File: src/rtl/seq_scan_ctrl.sv
// Serial 4-bit pattern scanner: words are accepted one at a time and shifted out MSB first,
// counting pattern matches per packet; one word per WORD_W+1 cycles, in_ready only while IDLE.
module seq_scan_ctrl #(
  parameter int WORD_W = 8,
  parameter int CNT_W  = 8
) (
  input  logic              clk,
  input  logic              rst_n,
  input  logic              in_valid,
  output logic              in_ready,
  input  logic [WORD_W-1:0] in_data,
  input  logic              in_last,
  input  logic [3:0]        cfg_pattern,
  input  logic              cfg_overlap,
  input  logic              clear,
  output logic              det_pulse,
  output logic [CNT_W-1:0]  match_cnt,
  output logic              done,
  output logic              busy
);

  localparam int BC_W = $clog2(WORD_W + 1);

  typedef enum logic [1:0] {IDLE = 2'd0, SHIFT = 2'd1, DONE = 2'd2} state_t;

  state_t            state_q;
  logic [WORD_W-1:0] sr_q;
  logic              last_q;
  logic [BC_W-1:0]   bitcnt_q;
  logic [3:0]        hist_q;
  logic [2:0]        fill_q;
  logic [3:0]        pat_q;
  logic              ovl_q;
  logic              in_pkt_q;
  logic              det_q;
  logic              done_q;
  logic [CNT_W-1:0]  cnt_q;

  logic [3:0]        hist_d;
  logic [2:0]        fill_d;
  logic              match_d;
  logic [CNT_W-1:0]  cnt_d;

  // Post-shift view of the history, used both for the match test and the update.
  always_comb begin
    hist_d  = {hist_q[2:0], sr_q[WORD_W-1]};
    fill_d  = (fill_q == 3'd4) ? 3'd4 : fill_q + 3'd1;
    match_d = (hist_d == pat_q) && (fill_d == 3'd4);
    cnt_d   = (&cnt_q) ? cnt_q : cnt_q + CNT_W'(1);
  end

  always_ff @(posedge clk or negedge rst_n) begin
    if (!rst_n) begin
      state_q  <= IDLE;
      sr_q     <= '0;
      last_q   <= 1'b0;
      bitcnt_q <= '0;
      hist_q   <= 4'd0;
      fill_q   <= 3'd0;
      pat_q    <= 4'd0;
      ovl_q    <= 1'b0;
      in_pkt_q <= 1'b0;
      det_q    <= 1'b0;
      done_q   <= 1'b0;
      cnt_q    <= '0;
    end else if (clear) begin
      state_q  <= IDLE;
      sr_q     <= '0;
      last_q   <= 1'b0;
      bitcnt_q <= '0;
      hist_q   <= 4'd0;
      fill_q   <= 3'd0;
      in_pkt_q <= 1'b0;
      det_q    <= 1'b0;
      done_q   <= 1'b0;
      cnt_q    <= '0;
    end else begin
      det_q  <= 1'b0;
      done_q <= 1'b0;
      case (state_q)
        IDLE: begin
          if (in_valid) begin
            sr_q     <= in_data;
            last_q   <= in_last;
            bitcnt_q <= BC_W'(WORD_W);
            state_q  <= SHIFT;
            // Configuration is frozen for the whole packet at its first word.
            if (!in_pkt_q) begin
              pat_q    <= cfg_pattern;
              ovl_q    <= cfg_overlap;
              cnt_q    <= '0;
              in_pkt_q <= 1'b1;
            end
          end
        end
        SHIFT: begin
          sr_q     <= sr_q << 1;
          hist_q   <= hist_d;
          bitcnt_q <= bitcnt_q - BC_W'(1);
          if (match_d) begin
            det_q  <= 1'b1;
            cnt_q  <= cnt_d;
            fill_q <= ovl_q ? fill_d : 3'd0;
          end else begin
            fill_q <= fill_d;
          end
          if (bitcnt_q == BC_W'(1)) begin
            if (last_q) begin
              state_q <= DONE;
              done_q  <= 1'b1;
            end else begin
              state_q <= IDLE;
            end
          end
        end
        DONE: begin
          state_q  <= IDLE;
          in_pkt_q <= 1'b0;
          hist_q   <= 4'd0;
          fill_q   <= 3'd0;
        end
        default: state_q <= IDLE;
      endcase
    end
  end

  assign in_ready  = (state_q == IDLE);
  assign det_pulse = det_q;
  assign done      = done_q;
  assign match_cnt = cnt_q;
  assign busy      = in_pkt_q || (state_q != IDLE);

endmodule

File: config.mk
export PLATFORM = asap7
export DESIGN_NAME = seq_scan_ctrl
export DESIGN_NICKNAME = d
export VERILOG_FILES = /design/src/rtl/seq_scan_ctrl.sv
export SDC_FILE = /design/constraint.sdc
export NUM_CORES = 1
export LEC_CHECK = 0
export ABC_AREA = 1
export BUFFER_PORTS_ARGS = -buffer_cell BUFx4_ASAP7_75t_R
export CAP_MARGIN = 20
export CORE_MARGIN = 1
export CORE_UTILIZATION = 25
export CORNER = BC
export CTS_CLUSTER_DIAMETER = 10
export DETAILED_ROUTE_END_ITERATION = 16
export PLACE_DENSITY_LB_ADDON = 0.3
export SETUP_SLACK_MARGIN = 20.0
export SLEW_MARGIN = 10
export SYNTH_ARGS = -nofsm -noshare
export SYNTH_HDL_FRONTEND = slang
export SYNTH_SLANG_ARGS = --single-unit
File: constraint.sdc
# times in ps, capacitances in fF
create_clock -name clk -period 210 [get_ports clk]
set_input_delay 42 -clock clk [delete_from_list [all_inputs] [get_ports clk]]
set_output_delay 42 -clock clk [all_outputs]
set_load 0.5 [all_outputs]
File: asap7_excerpts/config.mk
# From asap7/config.mk (excerpt)
# A value set with ?= is a default, which the design's own settings replace.
export DONT_USE_CELLS          = *x1p*_ASAP7* *xp*_ASAP7*
export DONT_USE_CELLS          += SDF* ICG*
export IO_PLACER_H             ?= M4
export IO_PLACER_V             ?= M5
export PLACE_DENSITY ?= 0.60
export MIN_ROUTING_LAYER       ?= M2
export MIN_CLK_ROUTING_LAYER   ?= M4
export MAX_ROUTING_LAYER       ?= M7
File: asap7_excerpts/tech.lef
# From asap7/lef/asap7_tech_1x_201209.lef (excerpt)
LAYER M2
  TYPE ROUTING ;
  DIRECTION HORIZONTAL ;
  WIDTH 0.018 ;
  PITCH 0.045 0.036 ;
END M2
LAYER M3
  TYPE ROUTING ;
  DIRECTION VERTICAL ;
  PITCH 0.036 ;
  WIDTH 0.018 ;
END M3
LAYER M4
  TYPE ROUTING ;
  DIRECTION HORIZONTAL ;
  PITCH 0.048 ;
  WIDTH 0.024 ;
END M4
LAYER M5
  TYPE ROUTING ;
  DIRECTION VERTICAL ;
  PITCH 0.048 ;
  WIDTH 0.024 ;
END M5
LAYER M6
  TYPE ROUTING ;
  DIRECTION HORIZONTAL ;
  PITCH 0.064 ;
  WIDTH 0.032 ;
END M6
LAYER M7
  TYPE ROUTING ;
  DIRECTION VERTICAL ;
  PITCH 0.064 ;
  WIDTH 0.032 ;
  TYPE ROUTING ;
  DIRECTION VERTICAL ;
END M7
# From asap7/lef/asap7sc7p5t_28_R_1x_220121a.lef (excerpt)
SITE asap7sc7p5t
  CLASS CORE ;
  SIZE 0.054 BY 0.270 ;
END asap7sc7p5t
File: asap7_excerpts/setRC.tcl
# From asap7/setRC.tcl (excerpt)
# Resistance in kohm and capacitance in fF, per um of wire. Final timing uses extracted values instead.
set_layer_rc -layer M2 -resistance 4.62311E-02 -capacitance 1.84542E-01
set_layer_rc -layer M3 -resistance 3.63251E-02 -capacitance 1.53955E-01
set_layer_rc -layer M4 -resistance 2.03083E-02 -capacitance 1.89434E-01
set_layer_rc -layer M5 -resistance 1.93005E-02 -capacitance 1.71593E-01
set_layer_rc -layer M6 -resistance 1.18619E-02 -capacitance 1.76146E-01
set_layer_rc -layer M7 -resistance 1.25311E-02 -capacitance 1.47030E-01
set_wire_rc -signal -resistance 3.23151E-02 -capacitance 1.73323E-01
set_wire_rc -clock -resistance 5.13971E-02 -capacitance 1.44549E-01
File: asap7_excerpts/cells.lib
/* Parts of the Liberty data used for synthesis and timing (excerpt, values as in the source). It
   holds, for a selection of cell families, the type with the most total area after synthesis. Some
   cells of the worst setup path after layout are included. Some of that path's arcs have their
   delay table, with only the index points near the path's slews and loads. All files have the units
   and conditions of the first. Other cells, attributes and tables are omitted. */
/* asap7/lib/NLDM/asap7sc7p5t_AO_RVT_FF_nldm_211120.lib.gz */
library (asap7sc7p5t_AO_RVT_FF_nldm_211120) {
  delay_model : table_lookup;
  capacitive_load_unit (1,ff);
  leakage_power_unit : "1pW";
  time_unit : "1ps";
  voltage_unit : "1V";
  input_threshold_pct_fall : 50;
  input_threshold_pct_rise : 50;
  nom_temperature : 0;
  nom_voltage : 0.77;
  output_threshold_pct_fall : 50;
  output_threshold_pct_rise : 50;
  slew_lower_threshold_pct_fall : 10;
  slew_lower_threshold_pct_rise : 10;
  slew_upper_threshold_pct_fall : 90;
  slew_upper_threshold_pct_rise : 90;
  operating_conditions (PVT_0P77V_0C) {
    process : 1;
    temperature : 0;
    voltage : 0.77;
  }
  cell (AO21x1_ASAP7_75t_R) {
    area : 0.08748;
    leakage_power () {
      value : 82.0151;
    }
    pin (Y) {
      direction : output;
      function : "(A1 * A2) + (B)";
      max_capacitance : 46.08;
    }
    pin (A1) {
      direction : input;
      capacitance : 0.620008;
      rise_capacitance : 0.620008;
      fall_capacitance : 0.611597;
    }
    pin (A2) {
      direction : input;
      capacitance : 0.634173;
      rise_capacitance : 0.634173;
      fall_capacitance : 0.634001;
    }
    pin (B) {
      direction : input;
      capacitance : 0.634463;
      rise_capacitance : 0.626818;
      fall_capacitance : 0.634463;
    }
  }
}
/* asap7/lib/NLDM/asap7sc7p5t_INVBUF_RVT_FF_nldm_220122.lib.gz */
library (asap7sc7p5t_INVBUF_RVT_FF_nldm_211120) {
  lu_table_template (delay_template_7x7_x1) {
    variable_1 : input_net_transition;
    variable_2 : total_output_net_capacitance;
  }
  cell (BUFx3_ASAP7_75t_R) {
    area : 0.08748;
    pin (Y) {
      direction : output;
      function : "A";
      max_capacitance : 92.16;
      timing () {
        related_pin : "A";
        timing_sense : positive_unate;
        timing_type : combinational;
        cell_fall (delay_template_7x7_x1) {
          index_1 ("10, 20, 40");
          index_2 ("1.44, 2.88");
          values ( \
            "13.7892, 15.4008", \
            "16.8735, 18.4813", \
            "21.4569, 23.1935" \
          );
        }
      }
    }
    pin (A) {
      direction : input;
      capacitance : 0.693513;
      rise_capacitance : 0.693366;
      fall_capacitance : 0.693513;
    }
  }
  cell (BUFx4_ASAP7_75t_R) {
    area : 0.10206;
    pin (Y) {
      direction : output;
      function : "A";
      max_capacitance : 184.32;
      timing () {
        related_pin : "A";
        timing_sense : positive_unate;
        timing_type : combinational;
        cell_rise (delay_template_7x7_x1) {
          index_1 ("10, 20, 40");
          index_2 ("2.88, 5.76");
          values ( \
            "19.4929, 22.2241", \
            "22.6094, 25.2545", \
            "27.7883, 30.476" \
          );
        }
      }
    }
    pin (A) {
      direction : input;
      capacitance : 0.581966;
      rise_capacitance : 0.581966;
      fall_capacitance : 0.581489;
    }
  }
}
/* asap7/lib/NLDM/asap7sc7p5t_OA_RVT_FF_nldm_211120.lib.gz */
library (asap7sc7p5t_OA_RVT_FF_nldm_211120) {
  cell (OAI21x1_ASAP7_75t_R) {
    area : 0.11664;
    leakage_power () {
      value : 91.5746;
    }
    pin (Y) {
      direction : output;
      function : "(!A1 * !A2) + (!B)";
      max_capacitance : 46.08;
    }
    pin (A1) {
      direction : input;
      capacitance : 1.23921;
      rise_capacitance : 1.23921;
      fall_capacitance : 1.22492;
    }
    pin (A2) {
      direction : input;
      capacitance : 1.07892;
      rise_capacitance : 1.07761;
      fall_capacitance : 1.07892;
    }
    pin (B) {
      direction : input;
      capacitance : 1.37889;
      rise_capacitance : 1.37827;
      fall_capacitance : 1.37889;
    }
  }
}
/* asap7/lib/NLDM/asap7sc7p5t_SIMPLE_RVT_FF_nldm_211120.lib.gz */
library (asap7sc7p5t_SIMPLE_RVT_FF_nldm_250407) {
  lu_table_template (delay_template_7x7) {
    variable_1 : input_net_transition;
    variable_2 : total_output_net_capacitance;
  }
  cell (AND2x2_ASAP7_75t_R) {
    area : 0.08748;
    pin (Y) {
      direction : output;
      function : "(A * B)";
      max_capacitance : 92.16;
      timing () {
        related_pin : "B";
        timing_sense : positive_unate;
        timing_type : combinational;
        cell_fall (delay_template_7x7) {
          index_1 ("5, 10, 20");
          index_2 ("1.44, 2.88");
          values ( \
            "13.9294, 16.1726", \
            "15.5715, 17.8149", \
            "18.7696, 20.9977" \
          );
        }
      }
    }
    pin (A) {
      direction : input;
      capacitance : 0.565527;
      rise_capacitance : 0.565527;
      fall_capacitance : 0.554236;
    }
    pin (B) {
      direction : input;
      capacitance : 0.577011;
      rise_capacitance : 0.576139;
      fall_capacitance : 0.577011;
    }
  }
  cell (NAND2x1_ASAP7_75t_R) {
    area : 0.08748;
    pin (Y) {
      direction : output;
      function : "(!A) + (!B)";
      max_capacitance : 46.08;
      timing () {
        related_pin : "B";
        timing_sense : negative_unate;
        timing_type : combinational;
        cell_rise (delay_template_7x7) {
          index_1 ("10, 20");
          index_2 ("0.72, 1.44");
          values ( \
            "7.80387, 9.91639", \
            "10.0462, 12.84" \
          );
        }
      }
    }
    pin (A) {
      direction : input;
      capacitance : 1.07898;
      rise_capacitance : 1.07898;
      fall_capacitance : 1.04531;
    }
    pin (B) {
      direction : input;
      capacitance : 1.08055;
      rise_capacitance : 1.07894;
      fall_capacitance : 1.08055;
    }
  }
  cell (NAND3x1_ASAP7_75t_R) {
    area : 0.16038;
    cell_leakage_power : 109.163;
    leakage_power () {
      value : 109.163;
    }
    pin (Y) {
      direction : output;
      function : "(!A) + (!B) + (!C)";
      max_capacitance : 46.08;
    }
    pin (A) {
      direction : input;
      capacitance : 1.42068;
      rise_capacitance : 1.41627;
      fall_capacitance : 1.42068;
    }
    pin (B) {
      direction : input;
      capacitance : 1.38196;
      rise_capacitance : 1.38196;
      fall_capacitance : 1.33708;
    }
    pin (C) {
      direction : input;
      capacitance : 1.33341;
      rise_capacitance : 1.33341;
      fall_capacitance : 1.28371;
    }
  }
  cell (NOR2x1_ASAP7_75t_R) {
    area : 0.08748;
    cell_leakage_power : 45.8729;
    leakage_power () {
      value : 45.8729;
    }
    pin (Y) {
      direction : output;
      function : "(!A * !B)";
      max_capacitance : 46.08;
    }
    pin (A) {
      direction : input;
      capacitance : 1.08944;
      rise_capacitance : 1.05275;
      fall_capacitance : 1.08944;
    }
    pin (B) {
      direction : input;
      capacitance : 1.10419;
      rise_capacitance : 1.10419;
      fall_capacitance : 1.10223;
    }
  }
}
/* asap7/lib/NLDM/asap7sc7p5t_SEQ_RVT_FF_nldm_220123.lib */
library (asap7sc7p5t_SEQ_RVT_FF_nldm_220123) {
  lu_table_template (delay_template_7x7) {
    variable_1 : input_net_transition;
    variable_2 : total_output_net_capacitance;
  }
  cell (DFFASRHQNx1_ASAP7_75t_R) {
    area : 0.37908;
    leakage_power () {
      value : 190.671;
    }
    pin (QN) {
      direction : output;
      function : "IQN";
      max_capacitance : 46.08;
      timing () {
        related_pin : "CLK";
        timing_sense : non_unate;
        timing_type : rising_edge;
        cell_fall (delay_template_7x7) {
          index_1 ("5, 10, 20");
          index_2 ("1.44, 2.88, 5.76");
          values ( \
            "40.4407, 46.7566, 56.3899", \
            "41.9779, 48.2945, 57.9249", \
            "44.7739, 51.0991, 60.73" \
          );
        }
      }
    }
    pin (CLK) {
      direction : input;
      capacitance : 0.503152;
      rise_capacitance : 0.503152;
      fall_capacitance : 0.502958;
    }
    pin (D) {
      direction : input;
      capacitance : 0.623429;
      rise_capacitance : 0.623429;
      fall_capacitance : 0.620511;
    }
    pin (RESETN) {
      direction : input;
      capacitance : 0.802909;
      rise_capacitance : 0.802909;
      fall_capacitance : 0.800303;
    }
    pin (SETN) {
      direction : input;
      capacitance : 1.16446;
      rise_capacitance : 1.16211;
      fall_capacitance : 1.16446;
    }
    ff (IQN,IQNN) {
      clear : "!SETN";
      clocked_on : "CLK";
      next_state : "!D";
      preset : "!RESETN";
    }
  }
}
=== Yosys cells after proc, flatten, opt, wreduce, memory -nomap -nowiden ===
Cells that the tools add are included.

* Flip-flop bits (word level): 37
* Input bits: 18
* Output and inout bits: 12
* Word-level logic and storage cells: 81

* Add/subtract/negate cells: 3
* Equality and inequality tests: 11
* Multiplexer cells: 37
* Bitwise logic cells: 2
* Reduce and logical (&&, ||, !) cells: 16

{| class="wikitable"
|+ Operator list
! cell !! count
|-
| $mux 8 || 7
|-
| $pmux 8 s2 || 2
|-
| $mux 3 || 5
|-
| $mux 1 || 12
|-
| $ne 3x3->1 const B || 4
|-
| $pmux 3 s2 || 2
|-
| $reduce_bool 3->1 || 3
|-
| $add 8x1->8 const B || 1
|-
| $mux 2 || 4
|-
| $mux 4 || 2
|-
| $pmux 4 s2 || 1
|-
| $reduce_and 2->1 || 4
|-
| $reduce_and 8->1 || 1
|-
| $eq 3x3->1 const B || 2
|-
| $reduce_bool 2->1 || 3
|-
| $reduce_and 5->1 || 1
|-
| $eq 4x1->1 const B || 1
|-
| $eq 4x4->1 || 1
|-
| $pmux 2 s2 || 1
|-
| $reduce_and 4->1 || 1
|-
| $sub 4x1->4 const B || 1
|-
| $add 3x1->3 const B || 1
|-
| $ne 3x2->1 const B || 1
|-
| $eq 2x1->1 const B || 1
|-
| 6 further kinds || 7
|}

=== Depth between registers and ports, before layout ===
* Depth in word-level cells: 7
* Depth in mapped cells: 10
* Depth with buffers taken out: 9

=== Least setup slack after synthesis ===
Ideal clock, no wire load.

* Kind: register to register
* From: register state_q[1]
* To: register cnt_q[0], in the netlist match_cnt[0]
* Library setup time: 15.0 ps
* Arrival time: 174.9 ps
* Required time: 195.0 ps
* Setup slack: 20.1 ps
* Stages on the path, launching flop included: 9
* Buffers on the path: 1
* Clock period less this slack: 189.9 ps
* Cells stage by stage: DFFASRHQNx1 -> INVx1 -> NAND2x1 -> NAND2x2 -> AOI21x1 -> BUFx6f -> INVx8 -> OAI21x1 -> NAND2x2

* Cells in the longest elaborated chain, start to end: 3
* Elaborated cells between the ends (all ways): 10
* Classes of those cells: 5 x eq/ne; 2 x mux; 3 x reduce/logical

{| class="wikitable"
|+ Ends and longest elaborated chain
! item !! line !! RTL
|-
| from (decl) || 26 || <nowiki>state_t state_q;</nowiki>
|-
| from (signal assigned) || 54 || <nowiki>state_q <= IDLE;</nowiki>
|-
| from (signal assigned) || 67 || <nowiki>state_q <= IDLE;</nowiki>
|-
| from (signal assigned) || 86 || <nowiki>state_q <= SHIFT;</nowiki>
|-
| $eq 2x1->1 / $logic_not 2->1 (equally long branches) || 80 || <nowiki>case (state_q)</nowiki>
|-
| $ne 3x3->1 (no line) (tied with other cells) || - ||
|-
| $reduce_and 5->1 (no line) / $mux 8 (equally long branches) || - ||
|-
| to (signal assigned) || 102 || <nowiki>cnt_q <= cnt_d;</nowiki>
|-
| to (decl) || 37 || <nowiki>logic [CNT_W-1:0] cnt_q;</nowiki>
|}

Several ways; a longest one is shown, not always the timed one.
A chain may end at the register's enable or synchronous reset.

=== Worst setup path in the final report ===
* From: register state_q[0]
* To: output port busy

* Cells in the longest elaborated chain, start to end: 2

{| class="wikitable"
|+ Ends and longest elaborated chain
! item !! line !! RTL
|-
| $reduce_bool 2->1 || 131 || <nowiki>assign busy = in_pkt_q || (state_q != IDLE);</nowiki>
|-
| $logic_or 1x1->1 || 131 ||
|-
| to (decl) || 19 || <nowiki>output logic busy</nowiki>
|}

Every way passes these cells.

=== Cells and area after synthesis, for the excerpt's cell types ===
{| class="wikitable"
|+ Cells by type
! cell type !! count !! area of all instances (um^2)
|-
| DFFASRHQNx1 || 37 || 14.026
|-
| OAI21x1 || 23 || 2.683
|-
| AO21x1 || 24 || 2.100
|-
| NAND3x1 || 12 || 1.925
|-
| NOR2x1 || 20 || 1.750
|-
| NAND2x1 || 16 || 1.400
|-
| AND2x2 || 4 || 0.350
|-
| BUFx3 || 1 || 0.087
|-
| other types (18) || 94 || 9.185
|-
| all cells || 231 || 33.505
|}

=== Cell delays on the worst setup path of the routed design ===
Loads are pin plus wire capacitance. Wire resistance can move a delay away from a plain table lookup.

* Kind: register to output
* Clock arrival at the launching flip-flop: 40.9 ps

{| class="wikitable"
|+ Arcs
! cell type !! pins !! edge in and out !! wire delay to the input (ps) !! slew at the input (ps) !! fanout !! load capacitance (fF) !! arc delay (ps) !! arrival at the output (ps)
|-
| DFFASRHQNx1 || CLK to QN || rise to fall || 0.0 || 17.2 || 2 || 1.99 || 46.3 || 87.2
|-
| BUFx3 || A to Y || fall to fall || 0.2 || 22.7 || 2 || 1.55 || 17.6 || 105.0
|-
| AND2x2 || B to Y || fall to fall || 0.1 || 6.5 || 2 || 2.29 || 15.6 || 120.7
|-
| NAND2x1 || B to Y || fall to rise || 0.4 || 10.4 || 1 || 0.65 || 7.7 || 128.8
|-
| BUFx4 || A to Y || rise to rise || 0.1 || 14.6 || 1 || 0.68 || 18.9 || 147.7
|}

* Arrival time: 147.8 ps
* Required time: 168.0 ps
* Setup slack: 20.2 ps

==> impl_metrics.ini <==
[run_status]
status = finished clean

[global_routing]
grtUsageTotal = 0.0447
grt_max_degree = 38
overflow = 0
grt_pass1_vias = 2146
grt_pass1_wl_mm = 1.05

[synth]
syn_area_um2 = 33.5
ys_warn_count = 1
yosysTopAreaCellShare = 0.419
netlist_top_cells_area = DFFASRHQNx1 (42%), OAI21x1 (8.0%), AO21x1 (6.3%)
ys_seq_area_frac = 0.419
synth-seq-cells = 37
synthCells = 231
avgSynthCellArea_um2 = 0.145
yosys.cell_types.count = 26
synth_top_area_cell = DFFASRHQNx1

[critical_path]
crit_required_ps = 168
endpoint_kind = primary output
arrival_ps = 148
slowest_delay_ps = 46
cp-start-kind = flop
cp_max_fo = 2
crit_family = flip-flops
crit_chain = BUFx3 -> AND2x2 -> NAND2x1 -> BUFx4
criticalPathCategory = flop to primary output
crit_buf_inv = 2
crit_slowest_cell = DFFASRHQNx1

[floorplan]
die_w_um = 13.6
rows = 42
start_util = 0.257
ioPinCount = 30
fp.coreArea_um2 = 130
die-area_um2 = 184
chipHeight_um = 13.6

[drt]
avgRoutedWirePerCell_um = 1.56
vias_per_cell = 5.61
ant_nets = 0
drcViolationCount = 0
drt-total-wl_um = 647
first_pass_iters = 3
num_vias = 2327
drt-initial-drc-count = 42

[finish]
syn2layout_area_growth_pct = 32.2
fin_area_um2 = 44.3
final_cells = 415
drive_gt1_frac = 0.332
nets = 348
post-route-util = 0.340
n_antenna_cell = 0

[sta]
rsz0062_at_grt = yes
worst_slew_pin_slew_ps = 72.9
hold_violations = 0
setup_violations = 0
fin_crit_sh = 0.904
fin_skew_ps = 2.07
setup_tns_ps = 0
finalCriticalPeriod_ps = 190
timing.hold.ws_ps = 10.7
final_max_slew_viol_count = 0
fmax_mhz = 5270
relSlewSlack = 0.772

[cts]
cts_root_buf = BUFx4
h-tree-depth = 2
cts_tree = built
cts.clk_slew.worst_paths_ps = 17
cts_buffers = 5
clock_latency_ps = 41
clockBufferDepth = 2
hold_buffers = 0
cts_sinks = 37

[place]
placed_cells = 385
gp_congestion = 0.511
hpwl_um = 473
placedInstanceArea_um2 = 40.9
io_buffers = 29

[pwr]
power_switching_uw = 226
p_leak_nw = 23.5
p_clk_frac = 0.329
power_density_nw_per_um2 = 15300
ir_drop_v = 0.00343
p_comb_frac = 0.323
p_int_uw = 450
pwr-share-seq = 0.348
netSwitchingFraction = 0.334

[run]
maxCapViolations = 0

[hold_path]
hold_path_class = input pin to asynchronous set/reset pin
[path summary, 6_finish.rpt]
kind                             start           end  slack (ps)  cells after the start
setup / recovery            state_q[0]          busy          20                      4
min in group clk           cfg_overlap         ovl_q          17                      2
hold reg to reg              hist_q[2]     hist_q[2]          41                      1
hold / removal                   rst_n  match_cnt[4]          11                      1
setup reg to reg             fill_q[0]  match_cnt[0]          23                      9
max in group asynchronous        rst_n       sr_q[7]         180                      1
[metal layers]
layer / GRT usage / routed length [um] / vias to the layer above
M5: 0.0136 / 18 / 0
M7: 0 / 0 / -
M4: 0.0125 / 44 / 22
M2: 0.107 / 268 / 1284
M3: 0.0852 / 314 / 104
M1: - / - / 917
M6: 0 / 0 / 0
[synth_stat cells]
cell,instances
AO32x1,6
AO21x1,24
DFFASRHQNx1,37
BUFx6f,2
NAND2x2,13
INVx2,2
TIEHIx1,1
NOR2x1,20
NAND2x1,16
XOR2x2,7
NOR3x1,1
BUFx2,3
AND2x2,4
OAI22x1,4
AOI21x1,5
INVx8,1
AND3x1,11
NOR2x2,4
OR4x1,1
BUFx4f,1
BUFx3,1
OAI21x1,23
NAND3x1,12
INVx3,3
INVx1,28
OA211x2,1
[stage by stage]
| step | setup WS (ps) | power, mW |
|---|---|---|
| finish | 20.2 | 0.676 |
| global route | 14.8 | 0.698 |
| CTS | 14.9 | 0.672 |
| detailed placement | 5.85 | 0.436 |
| global placement | 8.76 | 0.435 |
| floorplan | 20.1 | 0.394 |
[power by group through the flow]
stage / clock (mW) / combinational (mW) / sequential [mW]
4_1_cts: 0.225 / 0.212 / 0.235
2_1_floorplan: 0 / 0.155 / 0.239
6_report: 0.222 / 0.218 / 0.235
3_3_place_gp: 0 / 0.193 / 0.242
5_1_grt: 0.233 / 0.229 / 0.236
3_5_place_dp: 0 / 0.194 / 0.242
[flip-flops by register name, summed over array words and instances, names as in the netlist, 2 cells and up]
register,cells
state_q,2
match_cnt,8
pat_q,4
bitcnt_q,4
fill_q,3
sr_q,8
hist_q,3
[cells by family (layout without fill, tap and decap cells)]
kind of cell	after synthesis	after routing	synth area share
AOI/OAI and AO/OA	63	63	0.202
xor gates and xnor gates	7	7	0.0335
buffers and inverters	41	105	0.0722
other	1	37	0.00131
DFF	37	37	0.419
and+or+nand+nor	82	82	0.272
[what timing repair did]
action | 4_1_cts | 5_1_grt
setup buffers | 10 | 11
gates resized for setup | 5 | 3
setup endpoints to repair | 17 | 13
pin swaps | 2 | 9
cloned | 1 | 0
[final cells by class]
| cell class | count | area [um2] |
|---|---|---|
| clock buffer | 8 | 1.09 |
| fill | 641 | 86.1 |
| tie | 37 | 1.62 |
| inverter | 34 | 1.75 |
| tap | 84 | 2.45 |
| sequential | 37 | 14.0 |
| timing repair buffer | 63 | 6.23 |
| multi-input combinational | 152 | 17.1 |
[layout by cell type (no fill, tap or decap), types with 2 or more instances in the layout]
| cell | synthesis | routed |
|---|---|---|
| INVx1 | 28 | 26 |
| BUFx6f | 2 | 5 |
| XOR2x2 | 7 | 7 |
| TIEHIx1 | 1 | 37 |
| BUFx3 | 1 | 29 |
| BUFx4 | 0 | 34 |
| NAND2x1 | 16 | 15 |
| AO32x1 | 6 | 6 |
| NAND2x2 | 13 | 14 |
| AND3x1 | 11 | 11 |
| BUFx8 | 0 | 2 |
| AOI21x1 | 5 | 5 |
| NOR2x1 | 20 | 19 |
| NAND3x1 | 12 | 12 |
| NOR2x2 | 4 | 5 |
| AO21x1 | 24 | 24 |
| INVx3 | 3 | 4 |
| DFFASRHQNx1 | 37 | 37 |
| OAI22x1 | 4 | 4 |
| INVx2 | 2 | 3 |
| OAI21x1 | 23 | 23 |
| AND2x2 | 4 | 4 |
Note: power is estimated with default switching activity, not from simulation.
